File: src/rtl/picorv32_mem_pkg.sv
// Shared types and constants for the PicoRV32 two-master memory arbiter.
package picorv32_mem_pkg;

    localparam int unsigned MEM_AW = 32;
    localparam int unsigned MEM_DW = 32;
    localparam int unsigned MEM_SW = 4;
    localparam int unsigned TMR_W  = 16;

    localparam logic [MEM_DW-1:0] DEFAULT_ERR_RDATA = 32'hDEAD_BEEF;

    localparam int unsigned M0 = 0;
    localparam int unsigned M1 = 1;

    typedef enum logic [1:0] {
        IDLE = 2'd0,
        GNT0 = 2'd1,
        GNT1 = 2'd2
    } arb_state_e;

    typedef struct packed {
        logic              instr;
        logic [MEM_AW-1:0] addr;
        logic [MEM_DW-1:0] wdata;
        logic [MEM_SW-1:0] wstrb;
    } mem_req_t;

endpackage

File: src/rtl/picorv32_mem_arb_timer.sv
// Watchdog counter for a granted access; counts stalled grant cycles and
// flags the cycle in which the access must be forced to complete.
module picorv32_mem_arb_timer
    import picorv32_mem_pkg::*;
#(
    parameter int unsigned TIMEOUT_CYCLES = 0
) (
    input  logic clk,
    input  logic resetn,
    input  logic clear,
    input  logic active,
    input  logic stall,
    output logic hit_c
);

    generate
        if (TIMEOUT_CYCLES > 0) begin : g_wd
            logic [TMR_W-1:0] timer;

            // Saturating stall counter, held at zero while no grant exists
            always_ff @(posedge clk or negedge resetn) begin
                if (!resetn) begin
                    timer <= '0;
                end else if (clear) begin
                    timer <= '0;
                end else if (active && stall && (timer != '1)) begin
                    timer <= timer + TMR_W'(1);
                end
            end

            assign hit_c = active && stall && (timer == TMR_W'(TIMEOUT_CYCLES - 1));
        end else begin : g_off
            logic unused_c;
            assign unused_c = ^{clk, resetn, clear, active, stall};
            assign hit_c    = 1'b0;
        end
    endgenerate

endmodule

File: src/rtl/picorv32_mem_arbiter.sv
// Two-master arbiter sharing one PicoRV32 native memory port, one outstanding
// access at a time, with optional watchdog completion of hung accesses.
module picorv32_mem_arbiter
    import picorv32_mem_pkg::*;
#(
    parameter bit                ROUND_ROBIN    = 1'b1,
    parameter int unsigned       TIMEOUT_CYCLES = 0,
    parameter logic [MEM_DW-1:0] ERR_RDATA      = DEFAULT_ERR_RDATA
) (
    input  logic              clk,
    input  logic              resetn,
    input  logic              m0_valid,
    input  logic              m0_instr,
    input  logic [MEM_AW-1:0] m0_addr,
    input  logic [MEM_DW-1:0] m0_wdata,
    input  logic [MEM_SW-1:0] m0_wstrb,
    output logic              m0_ready,
    output logic [MEM_DW-1:0] m0_rdata,
    input  logic              m1_valid,
    input  logic              m1_instr,
    input  logic [MEM_AW-1:0] m1_addr,
    input  logic [MEM_DW-1:0] m1_wdata,
    input  logic [MEM_SW-1:0] m1_wstrb,
    output logic              m1_ready,
    output logic [MEM_DW-1:0] m1_rdata,
    output logic              s_valid,
    output logic              s_instr,
    output logic [MEM_AW-1:0] s_addr,
    output logic [MEM_DW-1:0] s_wdata,
    output logic [MEM_SW-1:0] s_wstrb,
    input  logic              s_ready,
    input  logic [MEM_DW-1:0] s_rdata,
    output logic [1:0]        grant,
    output logic              timeout_err
);

    arb_state_e state, state_d;
    logic       last_grant, last_grant_d;
    logic       tmr_clear_c, tmr_active_c, hit_c;
    mem_req_t   req0, req1, s_req;

    assign req0 = '{instr: m0_instr, addr: m0_addr, wdata: m0_wdata, wstrb: m0_wstrb};
    assign req1 = '{instr: m1_instr, addr: m1_addr, wdata: m1_wdata, wstrb: m1_wstrb};

    // Watchdog only runs while the owner keeps its request up
    assign tmr_clear_c  = (state == IDLE);
    assign tmr_active_c = ((state == GNT0) && m0_valid) || ((state == GNT1) && m1_valid);

    picorv32_mem_arb_timer #(
        .TIMEOUT_CYCLES(TIMEOUT_CYCLES)
    ) u_timer (
        .clk    (clk),
        .resetn (resetn),
        .clear  (tmr_clear_c),
        .active (tmr_active_c),
        .stall  (!s_ready),
        .hit_c  (hit_c)
    );

    always_ff @(posedge clk or negedge resetn) begin
        if (!resetn) begin
            state      <= IDLE;
            last_grant <= 1'b1;
        end else begin
            state      <= state_d;
            last_grant <= last_grant_d;
        end
    end

    always_comb begin
        state_d      = state;
        last_grant_d = last_grant;
        s_valid      = 1'b0;
        s_req        = '0;
        m0_ready     = 1'b0;
        m1_ready     = 1'b0;
        m0_rdata     = s_rdata;
        m1_rdata     = s_rdata;
        grant        = 2'b00;
        timeout_err  = 1'b0;

        case (state)
            IDLE: begin
                // On a tie, round-robin hands the port to whoever did not own it last
                if (m0_valid && m1_valid) begin
                    if (ROUND_ROBIN && (last_grant == 1'(M0))) begin
                        state_d      = GNT1;
                        last_grant_d = 1'(M1);
                    end else begin
                        state_d      = GNT0;
                        last_grant_d = 1'(M0);
                    end
                end else if (m0_valid) begin
                    state_d      = GNT0;
                    last_grant_d = 1'(M0);
                end else if (m1_valid) begin
                    state_d      = GNT1;
                    last_grant_d = 1'(M1);
                end
            end
            GNT0: begin
                s_req       = req0;
                s_valid     = m0_valid && !hit_c;
                m0_ready    = s_ready || hit_c;
                m0_rdata    = hit_c ? ERR_RDATA : s_rdata;
                grant[M0]   = 1'b1;
                timeout_err = hit_c;
                if (m0_ready || !m0_valid) begin
                    state_d = IDLE;
                end
            end
            GNT1: begin
                s_req       = req1;
                s_valid     = m1_valid && !hit_c;
                m1_ready    = s_ready || hit_c;
                m1_rdata    = hit_c ? ERR_RDATA : s_rdata;
                grant[M1]   = 1'b1;
                timeout_err = hit_c;
                if (m1_ready || !m1_valid) begin
                    state_d = IDLE;
                end
            end
            default: begin
                state_d = IDLE;
            end
        endcase
    end

    assign s_instr = s_req.instr;
    assign s_addr  = s_req.addr;
    assign s_wdata = s_req.wdata;
    assign s_wstrb = s_req.wstrb;

endmodule

File: config.mk
export PLATFORM = asap7
export DESIGN_NAME = picorv32_mem_arbiter
export DESIGN_NICKNAME = d
export VERILOG_FILES = /design/src/rtl/picorv32_mem_pkg.sv /design/src/rtl/picorv32_mem_arb_timer.sv /design/src/rtl/picorv32_mem_arbiter.sv
export SDC_FILE = /design/constraint.sdc
export NUM_CORES = 1
export LEC_CHECK = 0
export BUFFER_PORTS_ARGS = -buffer_cell BUFx3_ASAP7_75t_R
export CAP_MARGIN = 20
export CORE_AREA = 1 1 9.7 9.9
export CORNER = BC
export CTS_CLUSTER_DIAMETER = 15
export DETAILED_ROUTE_END_ITERATION = 6
export DIE_AREA = 0 0 10.7 10.9
export MAX_ROUTING_LAYER = M5
export PLACE_DENSITY = 0.91
export SLEW_MARGIN = 30
export SYNTH_ARGS = -nofsm -noshare
export SYNTH_HDL_FRONTEND = slang
export SYNTH_SLANG_ARGS = --single-unit
File: constraint.sdc
# times in ps, capacitances in fF
create_clock -name clk -period 250 [get_ports clk]
set_input_delay 25 -clock clk [delete_from_list [all_inputs] [get_ports clk]]
set_output_delay 25 -clock clk [all_outputs]
set_load 3 [all_outputs]
# == Yosys cells after proc, flatten, opt, wreduce, memory -nomap -nowiden ==
# Cells that the tools add are included.
# totals
regBits,3
output_inout_bits,139
wordCells,33
# op_classes
eq_ne,5
mux,17
n_reduce_logical,9
# op_table
cell,n
$pmux W69 S2,1
$mux W2,6
$mux W1,8
$pmux W2 S3,1
$ne A2 B1 Y1 const B,2
$ne A4 B3 Y1 const B,1
$reduce_and A3 Y1,1
$reduce_bool A3 Y1,1
$eq A2 B1 Y1 const B,1
$eq A2 B2 Y1 const B,1
$logic_not A1 Y1,2
$logic_not A2 Y1,1
$logic_or A1 B1 Y1,2
$pmux W1 S2,1
$reduce_and A2 Y1,1
$logic_and A1 B1 Y1,1

# == Depth between registers and ports, before layout ==
# depth
word_depth,4
mapped_depth,5
ltp_nobuf,3

# == By module ==
# From an unflattened synthesis, not the netlist that was laid out.
# unflattened
cells_unflattened,194
hier_area_um2,22.424
# modules_own_cells
mod,instances,cells_per_inst,area_per_inst_um2,seq_area_each_um2
picorv32_mem_arbiter,1,192,22.307,1.137
picorv32_mem_arb_timer,1,2,0.117,0.000

# == Least setup slack after synthesis ==
# OpenSTA, ideal clock, no wires.
# synth_timing
path_type,reg2out
start,reg state[1]
end,out s_addr[0]
arrival_time_ps,126.7
required_ps,225.0
setup_slack_ps,98.3
path_stages_with_launch,5
path_buffers,1
cell_sequence,DFFASRHQNx1 INVx2 AND2x4 BUFx2 AO22x2
# synth_between
elab_chain_len,2
word_cells_on_any_way,3
cone_classes,eq/ne: 2; mux: 1
# synth_rtl
element,line_no,text
start: declaration,picorv32_mem_arbiter.sv:37,"arb_state_e state, state_d;"
start signal: assignment,picorv32_mem_arbiter.sv:65,state <= state_d;
$eq A2 B2 Y1 or $eq A2 B1 Y1 (tied branches),-,
$pmux W69 S2 (*),picorv32_mem_arbiter.sv:82,case (state)
end: declaration,picorv32_mem_arbiter.sv:28,"output logic [MEM_AW-1:0] s_addr,"
# Every way passes the cells marked *; elsewhere a longest branch is shown, timed or not.

# == Worst setup path in the final report ==
# layout_timing
start,reg state[0]
end,out s_wdata[27]
# layout_between
elab_chain_len,2
word_cells_on_any_way,3
cone_classes,eq/ne: 2; mux: 1
# layout_rtl
element,line_no,text
$eq A2 B2 Y1 or $eq A2 B1 Y1 (tied branches),-,
$pmux W69 S2 (*),picorv32_mem_arbiter.sv:82,
end: declaration,picorv32_mem_arbiter.sv:29,"output logic [MEM_DW-1:0] s_wdata,"
# Marked as above.

==> impl_metrics.yaml <==
logic_synthesis:
  synth-compound-area-share_pct: 53.7
  synthTopCellsByCount: "BUFx2, AO22x2, BUFx6f"
  yosysMostFrequentCell: "BUFx2"
  synth_comb_area_leader: "compound AO/OA/AOI/OAI gates"
  synth_ff_type: "DFFASRHQNx1"
  yosysTopAreaCell: "AO22x2"
  ys_warn_count: 1
  avgSynthCellArea_sq_um: 0.113
  synth.area.top_cells: "AO22x2, BUFx2, DFFASRHQNx1"
  synth-xor-area-share_pct: 0
  async_reset_ff_share_pct: 100
  synth_cell_types: 21
  syn_area_sq_um: 19.6
  ys_seq_area_share_pct: 5.81
  synth_top_area_share_pct: 51.4
  yosys.area_share.adder_pct: 0
  synthSimpleGateAreaFrac_pct: 5.22
  synth_seq_cells: 3
  synth_cells: 173
worst_setup_path:
  slowest_delay_ps: 56
  endpoint_kind: "primary output"
  worstSetupPathType: "reg2out"
  cp-start-kind: "register"
  path_cells: "INVx3 > AND2x4 > AO22x2 > BUFx3"
  critPathTopFamily: "flip-flops"
  worstPathMaxFanout: 70
  cp.arrival_ps: 207
  crit_slowest_cell: "DFFASRHQNx1"
  critical_path_required_ps: 225
  crit_buf_inv: 2
sta:
  hold_viol: 0
  setup-tns-final_ps: 0
  holdWs_ps: 2.43
  rsz0062_at_grt: "false"
  finalCriticalPeriod_ps: 232
  maxSlewViolCount: 0
  finalSetupViolations: 0
  slew_headroom_pct: 63.3
  fin_crit_sh_pct: 92.8
  max_freq_mhz: 4310
  worstMarginPinSlew_ps: 117
  finClkSkew_ps: 0.967
drt:
  vias: 2434
  drt-m2-wl_um: 256
  m4_length_um: 147
  dr_wl_m3_um: 326
  routed_wl_um: 865
  firstDrtPassIters: 2
  via_per_inst: 6.39
  drc_errors: 0
  drt_iter0_drc: 20
  ant_nets: 0
  wl_per_cell_um: 2.27
flow_run:
  max-cap-violations: 0
cts:
  clk_path_buf_depth: 2
  cts_tree: "built"
  clock_tree.root_cell: "BUFx2"
  cts_resized: 0
  htreeDepth: 1
  cts.clk_slew.worst_paths_ps: 7
  clock-sinks: 3
  cts-buffers-inserted: 3
  clock_latency_ps: 26
global_routing:
  grt_pass1_wl_um: 1230
  grt_usage_pct: 10.8
  grt_max_degree: 72
  grt_pass1_vias: 2360
  grt_overflow_total: 0
final_layout:
  final_nets: 493
  layout-drive-gt1-share_pct: 94.0
  multi_input_area_sq_um: 11.5
  syn2layout_area_growth_pct: 75.4
  final.fill_count: 341
  insertedDiodeCount: 0
  seqCellArea_sq_um: 1.14
outcome:
  status: "finished clean"
die:
  core-area_sq_um: 74.6
  initial_core_util_pct: 26.2
  dieWidth_um: 10.7
  fp.dieH_um: 10.9
  placementRows: 32
  die-area_sq_um: 117
  pin_count: 314
placed_design:
  gp_congestion: 0.614
  dpl.hpwl_um: 756
  portBuffers: 216
power:
  power_w: 0.000592
  ir_drop_uv: 2580
  powerDensity_mw_per_mm2: 17200
  p_leak_nw: 22.5
hold_path:
  hp-class: "in2async"
worst reg2reg max path: cells and delay by family (launching register included):
kind / cells / stage delay, ps
buf+inv: 2 / 27
compound gates: 1 / 27
flops: 1 / 55
simple gates: 1 / 19
sequential cells by signal (all words and copies together), names as in the netlist:
| name | cells |
|---|---|
| last_grant | 1 |
| state | 2 |
worst paths after layout:
kind / endpoint / slack, ps / cells after the start / start
min in group clk: state[1] / 13 / 2 / m1_valid
max in group asynchronous: last_grant / 229 / 2 / resetn
worst max register to register: state[0] / 118 / 4 / state[0]
worst min register to register: last_grant / 55 / 1 / last_grant
worst min-delay path: state[0] / 2 / 2 / resetn
worst max-delay path: s_wdata[27] / 18 / 4 / state[0]
area by class of cell:
| cell class | count | share of cell area [%] |
|---|---|---|
| Tap cell | 64 | 5.44 |
| Timing Repair Buffer | 218 | 55.5 |
| Clock buffer | 4 | 0.850 |
| Inverter | 5 | 0.765 |
| Sequential cell | 3 | 3.31 |
| Tie cell | 4 | 0.510 |
| Multi-Input combinational cell | 83 | 33.6 |
per-layer routing:
layer	global-route usage [%]	share of wire (%)	vias up
M5	7.93	15	0
M7	-	0	-
M3	13.9	38	267
M4	5.03	17	226
M2	14.8	30	1075
M6	-	0	0
M1	-	-	866
metrics by stage:
stage               instances  setup WS [ps]  utilization, %  instance area (sq um)
floorplan                 175           98.3               -                   19.7
global placement          375           52.5            45.4                   33.9
detailed placement        375           48.4            45.4                   33.9
CTS                       380           20.9            45.9                   34.2
global route              381           9.66            46.0                   34.3
finish                    381           18.0            46.0                   34.3
placed cells by master, fill, tap and decap left out:
cell type      n
AOI21x1        1
AO22x2        69
DFFASRHQNx1    3
AND4x2         1
NAND2x1        1
BUFx3        217
TIELOx1        1
AND2x4         2
AND2x2         1
AO21x1         1
INVx2          1
OA211x2        1
BUFx2          5
AND3x1         4
INVx3          1
OR3x1          1
AO22x1         1
INVx1          3
TIEHIx1        3
logic make-up after synthesis:
group	count (synthesis)
and+or+nand+nor	10
buffers and inverters	85
other	2
AOI/OAI and AO/OA	73
DFF	3
where the power goes:
group	internal (W)	switching (W)
Clock	0.0000209	0.0000103
Sequential	0.0000243	0.00000936
Combinational	0.000295	0.000232
Total	0.000340	0.000252
timing repair:
action,4_1_cts,5_1_grt
endpoints found under the setup margin,0,2
hold endpoints to repair,3,0
hold buffers,1,0
setup buffers,0,1
No activity file was read; power rests on OpenSTA's default activity.
